$ cat config.mk
export PLATFORM = asap7
export DESIGN_NAME = fft_sample_writer_flat
export DESIGN_NICKNAME = d
export VERILOG_FILES = /design/src/rtl/fft_sample_writer_pkg.sv /design/src/rtl/fft_sample_writer_if.sv /design/src/rtl/fft_sample_writer_sat.sv /design/src/rtl/fft_sample_writer.sv /design/src/flat_wrapper.sv
export SDC_FILE = /design/constraint.sdc
export NUM_CORES = 1
export LEC_CHECK = 0
export CAP_MARGIN = 15
export CORE_ASPECT_RATIO = 1.2
export CORE_MARGIN = 1.2
export CORE_UTILIZATION = 68
export CORNER = TC
export DETAILED_ROUTE_END_ITERATION = 10
export DONT_BUFFER_PORTS = 1
export HOLD_SLACK_MARGIN = 12.0
export PLACE_DENSITY = 0.87
export SLEW_MARGIN = 10
export SYNTH_ARGS = -nofsm -noshare
export SYNTH_HDL_FRONTEND = slang
export SYNTH_SLANG_ARGS = --single-unit
$ cat constraint.sdc
# times in ps, capacitances in fF
create_clock -name Clock -period 955 [get_ports Clock]
set_input_delay 191 -clock Clock [delete_from_list [all_inputs] [get_ports Clock]]
set_output_delay 191 -clock Clock [all_outputs]
set_load 0.5 [all_outputs]
$ cat src/rtl/fft_sample_writer_pkg.sv
// Shared definitions for the FFT waveform RAM writer: state encoding,
// channel-select constants (common with the sequence loader) and frame length.
package fft_sample_writer_pkg;

   localparam logic [2:0] ST_IDLE  = 3'd0;
   localparam logic [2:0] ST_ARMED = 3'd1;
   localparam logic [2:0] ST_WR_L  = 3'd2;
   localparam logic [2:0] ST_WR_R  = 3'd3;
   localparam logic [2:0] ST_FULL  = 3'd4;

   typedef enum logic [2:0] {
      IDLE  = ST_IDLE,
      ARMED = ST_ARMED,
      WR_L  = ST_WR_L,
      WR_R  = ST_WR_R,
      FULL  = ST_FULL
   } writerState_t;

   localparam logic CH_L = 1'b0;
   localparam logic CH_R = 1'b1;

   // Address MSB is the channel select, so a frame uses half the address space.
   function automatic int frameLen(input int bwDpram);
      return 1 << (bwDpram - 1);
   endfunction

endpackage

$ cat src/rtl/fft_sample_writer_if.sv
// Stereo sample input and DPRAM write-side bus of the FFT sample writer.
interface fft_sample_writer_if #(
   parameter int bw_dpram = 12,
   parameter int bw_data  = 16,
   parameter int bw_ovr   = 8
);
   logic                Arm;
   logic                SampleValid;
   logic [bw_data-1:0]  SampleL;
   logic [bw_data-1:0]  SampleR;
   logic [bw_dpram-1:0] WriteAddr;
   logic [bw_data-1:0]  WriteData;
   logic                WriteEn;
   logic                Busy;
   logic                FrameReady;
   logic                FrameDone;
   logic [bw_ovr-1:0]   OverrunCount;

   modport master (
      output Arm, SampleValid, SampleL, SampleR,
      input  WriteAddr, WriteData, WriteEn, Busy, FrameReady, FrameDone, OverrunCount
   );

   modport slave (
      input  Arm, SampleValid, SampleL, SampleR,
      output WriteAddr, WriteData, WriteEn, Busy, FrameReady, FrameDone, OverrunCount
   );
endinterface

$ cat src/rtl/fft_sample_writer_sat.sv
// Saturating up-counter with synchronous clear; holds at all-ones.
module sat_counter #(
   parameter int WIDTH = 8
) (
   input  logic             Clock,
   input  logic             Reset,
   input  logic             Clear,
   input  logic             Inc,
   output logic [WIDTH-1:0] Count
);

   always_ff @(posedge Clock or posedge Reset) begin
      if (Reset)
         Count <= '0;
      else if (Clear)
         Count <= '0;
      else if (Inc && (Count != '1))
         Count <= Count + WIDTH'(1);
   end

endmodule

$ cat src/rtl/fft_sample_writer.sv
// Captures stereo sample pairs into the waveform DPRAM one frame at a time,
// L then R per pair, and holds the frame until re-armed.
module fft_sample_writer
   import fft_sample_writer_pkg::*;
#(
   parameter int bw_dpram = 12,
   parameter int bw_data  = 16,
   parameter int bw_ovr   = 8
) (
   input logic                 Clock,
   input logic                 Reset,
   fft_sample_writer_if.slave  bus
);

   localparam int IDX_W = bw_dpram - 1;
   localparam logic [IDX_W-1:0] LAST_IDX = IDX_W'(frameLen(bw_dpram) - 1);

   writerState_t        state;
   logic [IDX_W-1:0]    idx;
   logic [IDX_W-1:0]    idxNext;
   logic [bw_data-1:0]  holdR;
   logic [bw_dpram-1:0] writeAddr;
   logic [bw_data-1:0]  writeData;
   logic                writeEn;
   logic                busy;
   logic                frameReady;
   logic                frameDone;
   logic                ovrClear;
   logic                ovrInc;

   assign idxNext  = idx + IDX_W'(1);
   assign ovrClear = bus.Arm && ((state == IDLE) || (state == FULL));
   assign ovrInc   = bus.SampleValid && (state == WR_L);

   // The left sample goes straight into the write-data register, which serves
   // as its hold stage; only the right sample needs a separate hold register.
   always_ff @(posedge Clock or posedge Reset) begin
      if (Reset) begin
         state      <= IDLE;
         idx        <= '0;
         holdR      <= '0;
         writeEn    <= 1'b0;
         writeAddr  <= '0;
         writeData  <= '0;
         busy       <= 1'b0;
         frameReady <= 1'b0;
         frameDone  <= 1'b0;
      end else begin
         writeEn   <= 1'b0;
         frameDone <= 1'b0;
         case (state)
            IDLE, FULL: begin
               if (bus.Arm) begin
                  state      <= ARMED;
                  idx        <= '0;
                  frameReady <= 1'b0;
                  busy       <= 1'b1;
               end
            end
            ARMED: begin
               if (bus.SampleValid) begin
                  holdR     <= bus.SampleR;
                  writeEn   <= 1'b1;
                  writeAddr <= {CH_L, idx};
                  writeData <= bus.SampleL;
                  state     <= WR_L;
               end
            end
            WR_L: begin
               writeEn   <= 1'b1;
               writeAddr <= {CH_R, idx};
               writeData <= holdR;
               state     <= WR_R;
            end
            WR_R: begin
               if (idx == LAST_IDX) begin
                  idx        <= '0;
                  state      <= FULL;
                  busy       <= 1'b0;
                  frameReady <= 1'b1;
                  frameDone  <= 1'b1;
               end else begin
                  idx <= idxNext;
                  if (bus.SampleValid) begin
                     holdR     <= bus.SampleR;
                     writeEn   <= 1'b1;
                     writeAddr <= {CH_L, idxNext};
                     writeData <= bus.SampleL;
                     state     <= WR_L;
                  end else begin
                     state <= ARMED;
                  end
               end
            end
            default: state <= IDLE;
         endcase
      end
   end

   sat_counter #(
      .WIDTH (bw_ovr)
   ) overrunCounter (
      .Clock (Clock),
      .Reset (Reset),
      .Clear (ovrClear),
      .Inc   (ovrInc),
      .Count (bus.OverrunCount)
   );

   assign bus.WriteEn    = writeEn;
   assign bus.WriteAddr  = writeAddr;
   assign bus.WriteData  = writeData;
   assign bus.Busy       = busy;
   assign bus.FrameReady = frameReady;
   assign bus.FrameDone  = frameDone;

endmodule
$ cat src/flat_wrapper.sv
// flat-port wrapper written by rule: the top's interface ports become plain ports
module fft_sample_writer_flat import fft_sample_writer_pkg::*;
#(
   parameter int bw_dpram = 12,
   parameter int bw_data  = 16,
   parameter int bw_ovr   = 8
)
  (Clock, Reset, bus_Arm, bus_SampleValid, bus_SampleL, bus_SampleR, bus_WriteAddr, bus_WriteData, bus_WriteEn, bus_Busy, bus_FrameReady, bus_FrameDone, bus_OverrunCount);
  fft_sample_writer_if #(.bw_dpram(bw_dpram), .bw_data(bw_data), .bw_ovr(bw_ovr)) bus_i ();
  input logic Clock;
  input logic Reset;
  input wire logic [$bits(bus_i.Arm)-1:0] bus_Arm;
  input wire logic [$bits(bus_i.SampleValid)-1:0] bus_SampleValid;
  input wire logic [$bits(bus_i.SampleL)-1:0] bus_SampleL;
  input wire logic [$bits(bus_i.SampleR)-1:0] bus_SampleR;
  output wire logic [$bits(bus_i.WriteAddr)-1:0] bus_WriteAddr;
  output wire logic [$bits(bus_i.WriteData)-1:0] bus_WriteData;
  output wire logic [$bits(bus_i.WriteEn)-1:0] bus_WriteEn;
  output wire logic [$bits(bus_i.Busy)-1:0] bus_Busy;
  output wire logic [$bits(bus_i.FrameReady)-1:0] bus_FrameReady;
  output wire logic [$bits(bus_i.FrameDone)-1:0] bus_FrameDone;
  output wire logic [$bits(bus_i.OverrunCount)-1:0] bus_OverrunCount;
  assign bus_i.Arm = bus_Arm;
  assign bus_i.SampleValid = bus_SampleValid;
  assign bus_i.SampleL = bus_SampleL;
  assign bus_i.SampleR = bus_SampleR;
  assign bus_WriteAddr = bus_i.WriteAddr;
  assign bus_WriteData = bus_i.WriteData;
  assign bus_WriteEn = bus_i.WriteEn;
  assign bus_Busy = bus_i.Busy;
  assign bus_FrameReady = bus_i.FrameReady;
  assign bus_FrameDone = bus_i.FrameDone;
  assign bus_OverrunCount = bus_i.OverrunCount;
  fft_sample_writer #(.bw_dpram(bw_dpram), .bw_data(bw_data), .bw_ovr(bw_ovr)) u_core (.Clock(Clock), .Reset(Reset), .bus(bus_i));
endmodule
==> flow_metrics.env, run 1 <==
export IMPL_final_setup_tns_ps=0
export IMPL_buffer_levels_on_the_longest_clock_path=2
export IMPL_holdCritPathClass="reg -> reg"
export IMPL_row_count=35
export IMPL_power_share_combinational=0.408
export IMPL_global_route_wire_length_before_repair_um=1540
export IMPL_h_tree_depth=3
export IMPL_critical_path_required_ps=1001
export IMPL_net_switching_power_uw=136
export IMPL_worst_slew_pin_slew_ps=207
export IMPL_die_width_um=10.5
export IMPL_worstSkewPairLatency_ps=64
export IMPL_syn_area_um2=53.1
export IMPL_synthTopCellsByArea="DFFASRHQNx1 (50%), NAND2x1 (6.6%), OR3x1 (5.8%)"
export IMPL_antenna_violating_nets_post_route=0
export IMPL_power_share_sequential=0.437
export IMPL_wl_per_cell_um=1.87
export IMPL_die_height_um=12.1
export IMPL_synth_top_flop_cell="DFFASRHQNx1"
export IMPL_gr_total_overflow=0
export IMPL_run_status="finished, final reports clean"
export IMPL_setup_reg_to_reg_worst_slack_ps=446
export IMPL_cts_hold_buffers_added=0
export IMPL_route_final_wire_length_um=941
export IMPL_power_density_mw_per_mm2=6000
export IMPL_finalCoreUtilization=0.766
export IMPL_clock_tree_from_tritoncts="done"
export IMPL_ys_warnings_count=1
export IMPL_cell_internal_pwr_uw=210
export IMPL_root_buffer="BUFx2"
export IMPL_num_antenna_cells=0
export IMPL_crit_path_start_kind="flop"
export IMPL_syn_avg_cell_area_um2=0.143
export IMPL_final_max_slew_viol_count=0
export IMPL_timing_rr_end="u_core.bus.WriteAddr[2]"
export IMPL_worst_hold_path_num_cells=1
export IMPL_cts_resized=0
export IMPL_placeableCoreArea_um2=75.5
export IMPL_timing_reg2reg_worst_path_depth=4
export IMPL_synthDominantCellAreaShare=0.500
export IMPL_cap_viol_max_count=0
export IMPL_criticalPathCategory="reg -> reg"
export IMPL_worstPathMaxFanout=30
export IMPL_final_setup_worst_slack_ps=446
export IMPL_clk_pin_slew_worst_paths_ps=35
export IMPL_io_buffers=0
export IMPL_grtUsageTotal=0.0927
export IMPL_netSwitchingFraction=0.393
export IMPL_filler_cell_count=386
export IMPL_drive_above_1_share=0.182
export IMPL_drt_first_pass_iters=4
export IMPL_worst_slew_margin_rel=0.354
export IMPL_cts_setup_buffers=0
export IMPL_synth_ff_latch_count=70
export IMPL_most_frequent_cell_after_synthesis="DFFASRHQNx1"
export IMPL_fmax_mhz=1960
export IMPL_timing_final_crit_period_ps=509
export IMPL_final_hold_violation_count=0
export IMPL_drcViolationCount=0
export IMPL_setup_repair_after_global_routing_missed_its_margin="no"
export IMPL_grt_start_max_net_pins=71
export IMPL_worst_hold_path_endpoint="u_core.bus.WriteData[5]"
export IMPL_die_area_um2=126
export IMPL_grt_pass1_vias=3255
export IMPL_detailed_place_hpwl_um=699
export IMPL_design_area_final_um2=57.8
export IMPL_nets=465
export IMPL_tritoncts_sink_count=70
export IMPL_route_vias_total=3487
export IMPL_power_leakage_uw=0.0358
export IMPL_floorplan_io_pins=76
export IMPL_fin_skew_ps=6.96
export IMPL_worstPathArrival_ps=555
export IMPL_drt_first_iter_violations=47
export IMPL_final_period_utilization=0.533
export IMPL_synth_largest_area_cell="DFFASRHQNx1"
export IMPL_setup_viol_count_final=0
export IMPL_postSynth_asyncResetShare=1.00
export IMPL_netlist_instances=371
export IMPL_launch_instance_of_the_worst_register_to_register_path="u_core.state[1]"
export IMPL_synthDistinctLibCells=28
export IMPL_dpl_instance_area_um2=56.3
export IMPL_initial_utilization=0.703
export IMPL_p_clk_frac=0.155
export IMPL_cts_buffers=9
export IMPL_netlist_top_cells_count="DFFASRHQNx1 (70), INVx1 (51), NAND2x1 (40)"
export IMPL_routed_via_density=6.92
export IMPL_hp_start="u_core.bus.WriteData[5]"
export IMPL_placement_setup_worst_slack_ps=460
export IMPL_ir_drop_uv=1480
export IMPL_gpl_final_weighted_congestion=0.552
export IMPL_flow_area_growth_from_synthesis_pct=8.93
export IMPL_worst_setup_path_end_kind="flop"
export IMPL_yosysSeqAreaShare=0.500
cell type report:
class	instances	area (um2)	share of cell area
tie	70	3.06	0.0530
sequential	70	26.5	0.459
tap	70	2.04	0.0353
clock inverter	2	0.146	0.00252
multi-input combinational	225	22.2	0.385
timing repair buffer	2	0.175	0.00303
inverter	51	2.25	0.0388
clock buffer	14	1.39	0.0240
flip-flops by register name (all words and copies together) (netlist names):
name                         flops
u_core.holdR                    16
u_core.bus.WriteData            16
u_core.state                     3
u_core.idx                      11
u_core.bus.WriteAddr            12
u_core.overrunCounter.Count      8
u_core.bus.Busy                  1
u_core.bus.WriteEn               1
u_core.bus.FrameReady            1
u_core.bus.FrameDone             1
kinds of logic (layout without fill, tap and decap cells):
kind of cell / count (synthesis) / count (layout) / share of synthesized area
other: 1 / 70 / 0.000824
DFF: 70 / 70 / 0.500
AOI/OAI and AO/OA: 76 / 76 / 0.149
xor gates and xnor gates: 7 / 7 / 0.0211
and+or+nand+nor: 142 / 142 / 0.249
buffers and inverters: 75 / 69 / 0.0805
power by group through the flow:
stage                     sequential (uW)  clock (uW)  combinational, uW
after global placement                153           0                138
after CTS                             151        54.2                142
after detailed placement              154           0                141
final                                 151        53.8                142
after global routing                  153        56.8                149
after floorplan                       145           0                144
per-layer routing:
layer | track usage | routed length [um] | up-vias
M3 | 0.191 | 482 | 290
M5 | 0.0341 | 44 | 0
M6 | 0 | 0 | 0
M2 | 0.191 | 290 | 1864
M4 | 0.0396 | 124 | 51
M1 | - | - | 1282
M7 | 0 | 0 | -
worst max-delay path: stages (launching register included):
cell and delay, ps:
DFFASRHQNx1 135, OR3x1 81, OR3x1 106, NAND2x2 120, AO21x1 38
worst max-delay path by stage:
stage               cells past startpoint                      end            start
floorplan                               1          u_core.bus.Busy            Reset
global placement                        4  u_core.bus.WriteAddr[3]  u_core.state[1]
detailed placement                      4  u_core.bus.WriteAddr[2]  u_core.state[1]
CTS                                     4  u_core.bus.WriteAddr[2]  u_core.state[1]
global route                            4  u_core.bus.WriteAddr[0]  u_core.state[1]
finish                                  4  u_core.bus.WriteAddr[2]  u_core.state[1]
placed cells by master, fill, tap and decap left out, drive strengths merged:
master | netlist | layout
AND2 | 11 | 11
NOR2 | 4 | 4
INV | 51 | 53
AND5 | 2 | 2
OAI21 | 9 | 9
OR2 | 7 | 7
OA21 | 26 | 26
OR3 | 35 | 35
AO21 | 21 | 21
BUF | 24 | 16
OA211 | 1 | 1
AND3 | 10 | 10
AOI21 | 17 | 17
OR4 | 7 | 7
DFFASRHQN | 70 | 70
AO32 | 1 | 1
AND4 | 24 | 24
AOI22 | 1 | 1
NAND2 | 41 | 41
OR5 | 1 | 1
XNOR2 | 7 | 7
TIEHI | 1 | 70
per-stage QoR:
| step | hold WS, ps | std cells | total power (uW) |
|---|---|---|---|
| 2_1_floorplan | 56.0 | 440 | 289 |
| 3_3_place_gp | 57.7 | 488 | 291 |
| 3_5_place_dp | 58.0 | 488 | 295 |
| 4_1_cts | 56.2 | 504 | 347 |
| 5_1_grt | 57.1 | 504 | 359 |
| 6_report | 55.6 | 504 | 347 |
Power figures use the tool's default switching activity.
==> run 2, diff against run 1 <==
- CORE_UTILIZATION: 68 -> 57
- PLACE_DENSITY: 0.87 -> 0.78
- clock period: 955 -> 440 ps (I/O delays scaled with it)
==> run 2 against run 1 <==
Against the previous run: cell count is 1.8% higher; sequential power grew 110%; non-clock buffer count rose by 3; hold slack worse by 33 ps; via count down 1.1%; maximum frequency grew 39%; routed wire length grew 1.3%; die area rose by 15%; critical endpoint is now u_core.bus.WriteAddr[8]; highest routed layer unchanged.
==> flow_metrics.env, run 2 (synthesis gave the netlist of run 1 again) <==
export IMPL_run_status="finished, final reports clean"
export IMPL_gpl_final_weighted_congestion=0.582
export IMPL_die_height_um=13.0
export IMPL_wl_per_cell_um=1.86
export IMPL_critical_path_required_ps=490
export IMPL_final_period_utilization=0.832
export IMPL_num_antenna_cells=0
export IMPL_worstSkewPairLatency_ps=64
export IMPL_routed_via_density=6.72
export IMPL_cts_buffers=9
export IMPL_h_tree_depth=3
export IMPL_drcViolationCount=0
export IMPL_worst_setup_path_end_kind="flop"
export IMPL_power_leakage_uw=0.0363
export IMPL_root_buffer="BUFx2"
export IMPL_launch_instance_of_the_worst_register_to_register_path="u_core.idx[0]"
export IMPL_die_width_um=11.2
export IMPL_cp_buf_inv_count=0
export IMPL_fmax_mhz=2730
export IMPL_worst_hold_path_endpoint="u_core.holdR[4]"
export IMPL_antenna_violating_nets_post_route=0
export IMPL_worstPathMaxFanout=30
export IMPL_nets=468
export IMPL_drive_above_1_share=0.188
export IMPL_gr_total_overflow=0
export IMPL_post_layout_nonfiller_instances=513
export IMPL_fin_skew_ps=5.48
export IMPL_setup_repair_after_global_routing_missed_its_margin="no"
export IMPL_criticalPathCategory="reg -> reg"
export IMPL_worst_hold_path_num_cells=1
export IMPL_design_area_final_um2=58.3
export IMPL_hp_start="bus_SampleR[4]"
export IMPL_worstPathArrival_ps=416
export IMPL_timing_critical_path_slowest_cell_delay_ps=87
export IMPL_final_max_slew_viol_count=0
export IMPL_worst_slew_margin_rel=0.357
export IMPL_global_route_wire_length_before_repair_um=1570
export IMPL_floorplan_io_pins=76
export IMPL_worst_path_max_delay_cell="DFFASRHQNx1"
export IMPL_timing_final_crit_period_ps=366
export IMPL_initial_utilization=0.591
export IMPL_clock_tree_from_tritoncts="done"
export IMPL_ir_drop_uv=3430
export IMPL_route_final_wire_length_um=953
export IMPL_timing_reg2reg_worst_path_depth=5
export IMPL_setup_viol_count_final=0
export IMPL_setup_reg_to_reg_worst_slack_ps=74
export IMPL_most_frequent_cells_in_the_layout="DFFASRHQNx1 (70), TIEHIx1 (70), INVx1 (50)"
export IMPL_io_buffers=0
export IMPL_final_setup_tns_ps=0
export IMPL_drt_first_iter_violations=178
export IMPL_crit_path_start_kind="flop"
export IMPL_grtUsageTotal=0.0842
export IMPL_cts_hold_buffers_added=0
export IMPL_buffer_levels_on_the_longest_clock_path=2
export IMPL_cts_resized=0
export IMPL_place_detailed_instances=497
export IMPL_grt_pass1_vias=3268
export IMPL_row_count=38
export IMPL_final_hold_violation_count=0
export IMPL_die_area_um2=145
export IMPL_detailed_place_hpwl_um=699
export IMPL_flow_area_growth_from_synthesis_pct=9.80
export IMPL_drt_first_pass_iters=4
export IMPL_holdCritPathClass="in -> reg"
export IMPL_clk_pin_slew_worst_paths_ps=35
export IMPL_dpl_instance_area_um2=56.8
export IMPL_critical_path_cell_chain="OR5x2 -> OR2x6 -> OR3x1 -> NAND2x2 -> AO21x1"
export IMPL_timing_rr_end="u_core.bus.WriteAddr[8]"
export IMPL_cts_setup_buffers=0
export IMPL_tritoncts_sink_count=70
export IMPL_timing_critical_path_max_delay_family="simple AND/OR/NAND/NOR gates"
export IMPL_grt_start_max_net_pins=71
export IMPL_cap_viol_max_count=0
export IMPL_power_density_mw_per_mm2=12900
export IMPL_worst_slew_pin_slew_ps=206
export IMPL_route_vias_total=3449
export IMPL_placeableCoreArea_um2=89.8
[run 2: changes by cell type in the layout (fill, tap and decap cells not counted), sizes merged]
cell / change
BUF: +3
[run 2: cell type report]
type / instances / area, um2
fill: 484 / 31.5
sequential: 70 / 26.5
multi-input combinational: 225 / 22.2
tie: 70 / 3.06
inverter: 51 / 2.25
tap: 76 / 2.22
clock buffer: 14 / 1.33
timing repair buffer: 5 / 0.496
clock inverter: 2 / 0.175
[run 2: metrics by stage]
step	power, uW	setup WS [ps]	hold slack [ps]	utilization
floorplan	627	126	56.0	-
finish	750	73.9	23.1	0.649
global route	784	64.0	14.3	0.649
CTS	754	75.9	19.9	0.649
global placement	639	85.6	58.3	0.633
detailed placement	645	77.6	58.3	0.633
[run 2: how the worst max path moves through the flow]
stage / cells past startpoint / to / start / slack, ps
2_1_floorplan: 7 / u_core.bus.WriteAddr[7] / u_core.idx[0] / 126
5_1_grt: 5 / u_core.bus.WriteAddr[0] / u_core.idx[0] / 64
6_report: 5 / u_core.bus.WriteAddr[8] / u_core.idx[0] / 74
3_5_place_dp: 5 / u_core.bus.WriteAddr[8] / u_core.idx[0] / 78
3_3_place_gp: 5 / u_core.bus.WriteAddr[8] / u_core.idx[0] / 86
4_1_cts: 5 / u_core.bus.WriteAddr[6] / u_core.idx[0] / 76
[run 2: where the power goes]
part / total (uW) / internal, uW / switching, uW
logic: 317 / 143 / 174
registers: 320 / 263 / 56.3
clock network: 114 / 49.6 / 64.0
total: 750 / 456 / 294
[run 2: metal layers]
layer  routed length [um]  vias up  track usage  share of wire
M2                    311     1891        0.168           0.33
M6                      0        0            0              0
M4                    103       56       0.0329           0.11
M5                     49        0       0.0379          0.051
M3                    488      214        0.175           0.51
M7                      0        -            0              0
M1                      -     1288            -              -
==> run 3, diff against run 2 <==
- ABC_AREA: not set -> 1
- CORE_UTILIZATION: 57 -> 63
- PLACE_DENSITY: 0.78 -> 0.81
- clock period: 440 -> 370 ps (I/O delays scaled with it)
==> run 3 against run 2 <==
Against the previous run: clock power grew 32%; critical endpoint is now u_core.holdR[4]; highest routed layer unchanged; synthesized cell count increased by 9.7%; cell count is 13% higher; largest cell class unchanged.
==> flow_metrics.env, run 3 <==
export IMPL_critical_path_required_ps=413
export IMPL_worst_slew_pin_slew_ps=168
export IMPL_die_height_um=12.9
export IMPL_net_switching_power_uw=430
export IMPL_setup_reg_to_reg_worst_slack_ps=52
export IMPL_timing_final_crit_period_ps=318
export IMPL_multi_input_area_um2=24.9
export IMPL_final_max_slew_viol_count=0
export IMPL_gpl_final_weighted_congestion=0.545
export IMPL_design_area_final_um2=64.5
export IMPL_timing_rr_end="u_core.holdR[4]"
export IMPL_worstPathArrival_ps=361
export IMPL_final_period_utilization=0.859
export IMPL_io_buffers=0
export IMPL_filler_cell_count=475
export IMPL_num_antenna_cells=0
export IMPL_die_width_um=11.1
export IMPL_p_clk_frac=0.155
export IMPL_cts_hold_buffers_added=17
export IMPL_cell_internal_pwr_uw=544
export IMPL_power_share_sequential=0.368
export IMPL_buffer_levels_on_the_longest_clock_path=2
export IMPL_grt_start_max_net_pins=41
export IMPL_nets=534
export IMPL_cts_setup_buffers=0
export IMPL_grtUsageTotal=0.0915
export IMPL_most_frequent_cells_in_the_layout="INVx1 (78), OAI21x1 (74), DFFASRHQNx1 (70), TIEHIx1 (70), NOR2x1 (40)"
export IMPL_crit_top_cell="NAND2x1"
export IMPL_dr_wl_m3_um=543
export IMPL_timing_reg2reg_worst_path_depth=6
export IMPL_synthDominantCellAreaShare=0.462
export IMPL_worst_hold_path_num_cells=3
export IMPL_worst_setup_path_end_kind="flop"
export IMPL_clock_tree_from_tritoncts="done"
export IMPL_synth_ff_latch_count=70
export IMPL_criticalPathCategory="reg -> reg"
export IMPL_fmax_mhz=3150
export IMPL_crit_path_start_kind="flop"
export IMPL_synth_top_flop_cell="DFFASRHQNx1"
export IMPL_drive_above_1_share=0.151
export IMPL_worst_slew_margin_rel=0.474
export IMPL_drt_first_pass_iters=3
export IMPL_initial_utilization=0.649
export IMPL_worst_path_max_delay_cell="DFFASRHQNx1"
export IMPL_timing_critical_path_slowest_cell_delay_ps=88
export IMPL_syn_avg_cell_area_um2=0.141
export IMPL_detailed_place_hpwl_um=761
export IMPL_power_leakage_uw=0.0395
export IMPL_die_area_um2=143
export IMPL_route_vias_total=3725
export IMPL_synthTopCellsByArea="DFFASRHQNx1 (46%), OAI21x1 (15%), NOR2x1 (6.1%)"
export IMPL_row_count=38
export IMPL_gr_total_overflow=0
export IMPL_cap_viol_max_count=0
export IMPL_power_share_combinational=0.477
export IMPL_flow_area_growth_from_synthesis_pct=12.2
export IMPL_postSynth_asyncResetShare=1.00
export IMPL_antenna_violating_nets_post_route=0
export IMPL_ir_drop_uv=4180
export IMPL_cts_resized=0
export IMPL_synth_largest_area_cell="DFFASRHQNx1"
export IMPL_detailroute_wirelength_m4_um=114
export IMPL_seq_cell_area_um2=26.5
export IMPL_setup_repair_after_global_routing_missed_its_margin="no"
export IMPL_netSwitchingFraction=0.441
export IMPL_worstPathMaxFanout=16
export IMPL_fin_skew_ps=6.36
export IMPL_yosysSeqAreaShare=0.462
export IMPL_global_route_wire_length_before_repair_um=1670
export IMPL_hp_start="bus_SampleL[12]"
export IMPL_critical_path_cell_chain="NOR2x2 -> NAND2x2 -> NOR3x1 -> NAND2x1 -> NAND2x1 -> OAI21x1"
export IMPL_dpl_instance_area_um2=61.5
export IMPL_final_hold_violation_count=0
export IMPL_drt_first_iter_violations=50
export IMPL_h_tree_depth=3
export IMPL_setup_viol_count_final=0
export IMPL_floorplan_io_pins=76
export IMPL_grt_pass1_vias=3474
export IMPL_holdCritPathClass="in -> reg"
export IMPL_most_frequent_cell_after_synthesis="INVx1"
export IMPL_wirelength_m2_um=311
export IMPL_clk_pin_slew_worst_paths_ps=35
export IMPL_worstSkewPairLatency_ps=65
export IMPL_mostFrequentLayoutCell="INVx1"
export IMPL_fin_worst_hold_slack_ps=19.9
export IMPL_netlist_instances=407
export IMPL_cts_buffers=9
export IMPL_ys_warnings_count=1
export IMPL_launch_instance_of_the_worst_register_to_register_path="u_core.idx[2]"
export IMPL_synthDistinctLibCells=28
export IMPL_root_buffer="BUFx2"
export IMPL_tritoncts_sink_count=70
export IMPL_worst_hold_path_endpoint="u_core.bus.WriteData[12]"
export IMPL_drcViolationCount=0
export IMPL_routed_via_density=6.43
export IMPL_run_status="finished, final reports clean"
export IMPL_wl_per_cell_um=1.75
export IMPL_netlist_top_cells_count="INVx1 (79), OAI21x1 (74), DFFASRHQNx1 (70)"
export IMPL_route_final_wire_length_um=1020
export IMPL_placeableCoreArea_um2=88.6
export IMPL_syn_area_um2=57.5
export IMPL_power_density_mw_per_mm2=15100
export IMPL_final_setup_tns_ps=0
-- run 3: cell types whose count changed after synthesis, moves of 17 or more --
cell,before,now
AND4x1,18,1
OAI21x1,9,74
AO21x1,21,39
OA21x2,26,6
NOR2x1,4,40
NAND2x1,40,19
INVx1,51,79
OR3x1,35,2
-- run 3: power groups by stage --
stage	Clock (uW)	Combinational, uW	Sequential, uW
3_5_place_dp	0	463	366
4_1_cts	153	467	358
6_report	151	465	358
2_1_floorplan	0	443	359
5_1_grt	160	494	363
3_3_place_gp	0	456	363
-- run 3: kinds of logic (layout without fill, tap and decap cells) --
kind of cell | count (synthesis) | count (layout) | synth area share
other | 1 | 70 | 0.000761
buffers and inverters | 102 | 129 | 0.104
XOR/XNOR | 6 | 6 | 0.0167
AO/OA/AOI/OAI | 147 | 147 | 0.284
flip-flops | 70 | 70 | 0.462
AND/OR/NAND/NOR | 81 | 81 | 0.133
-- run 3: per-layer routing --
| metal | up-vias | GRT usage | part of all wire |
|---|---|---|---|
| M4 | 56 | 0.0431 | 0.11 |
| M3 | 205 | 0.194 | 0.53 |
| M6 | 0 | 0 | 0 |
| M5 | 0 | 0.0320 | 0.045 |
| M2 | 2054 | 0.179 | 0.31 |
| M7 | - | 0 | 0 |
| M1 | 1410 | - | - |
-- run 3: final cells by class --
type,instances,share of cell area
Clock inverter,1,0.00113
Multi-Input combinational cell,234,0.387
Tie cell,70,0.0474
Sequential cell,70,0.411
Timing Repair Buffer,29,0.0359
Tap cell,76,0.0343
Clock buffer,15,0.0251
Inverter,84,0.0583
-- run 3: critical path: cells and delay by family (launching register included) --
| kind | cells | cell delay (ps) |
|---|---|---|
| AO/OA/AOI/OAI | 1 | 28 |
| flip-flops | 1 | 88 |
| AND/OR/NAND/NOR | 5 | 177 |
-- run 3: worst max-delay path by stage --
| stage | from | endpoint | slack (ps) | cells past startpoint |
|---|---|---|---|---|
| floorplan | u_core.idx[2] | u_core.holdR[0] | 84 | 7 |
| global placement | u_core.idx[2] | u_core.holdR[3] | 64 | 6 |
| detailed placement | u_core.idx[2] | u_core.holdR[3] | 58 | 6 |
| CTS | u_core.idx[2] | u_core.holdR[4] | 55 | 6 |
| global route | u_core.idx[2] | u_core.holdR[4] | 42 | 6 |
| finish | u_core.idx[2] | u_core.holdR[4] | 52 | 6 |
-- run 3: metrics by stage --
step / power [uW] / util / cells / setup WS (ps)
floorplan: 802 / - / 476 / 84.1
global placement: 819 / 0.693 / 544 / 64.4
detailed placement: 829 / 0.693 / 544 / 58.5
CTS: 979 / 0.726 / 577 / 54.8
global route: 1020 / 0.728 / 579 / 42.1
finish: 974 / 0.728 / 579 / 52.2
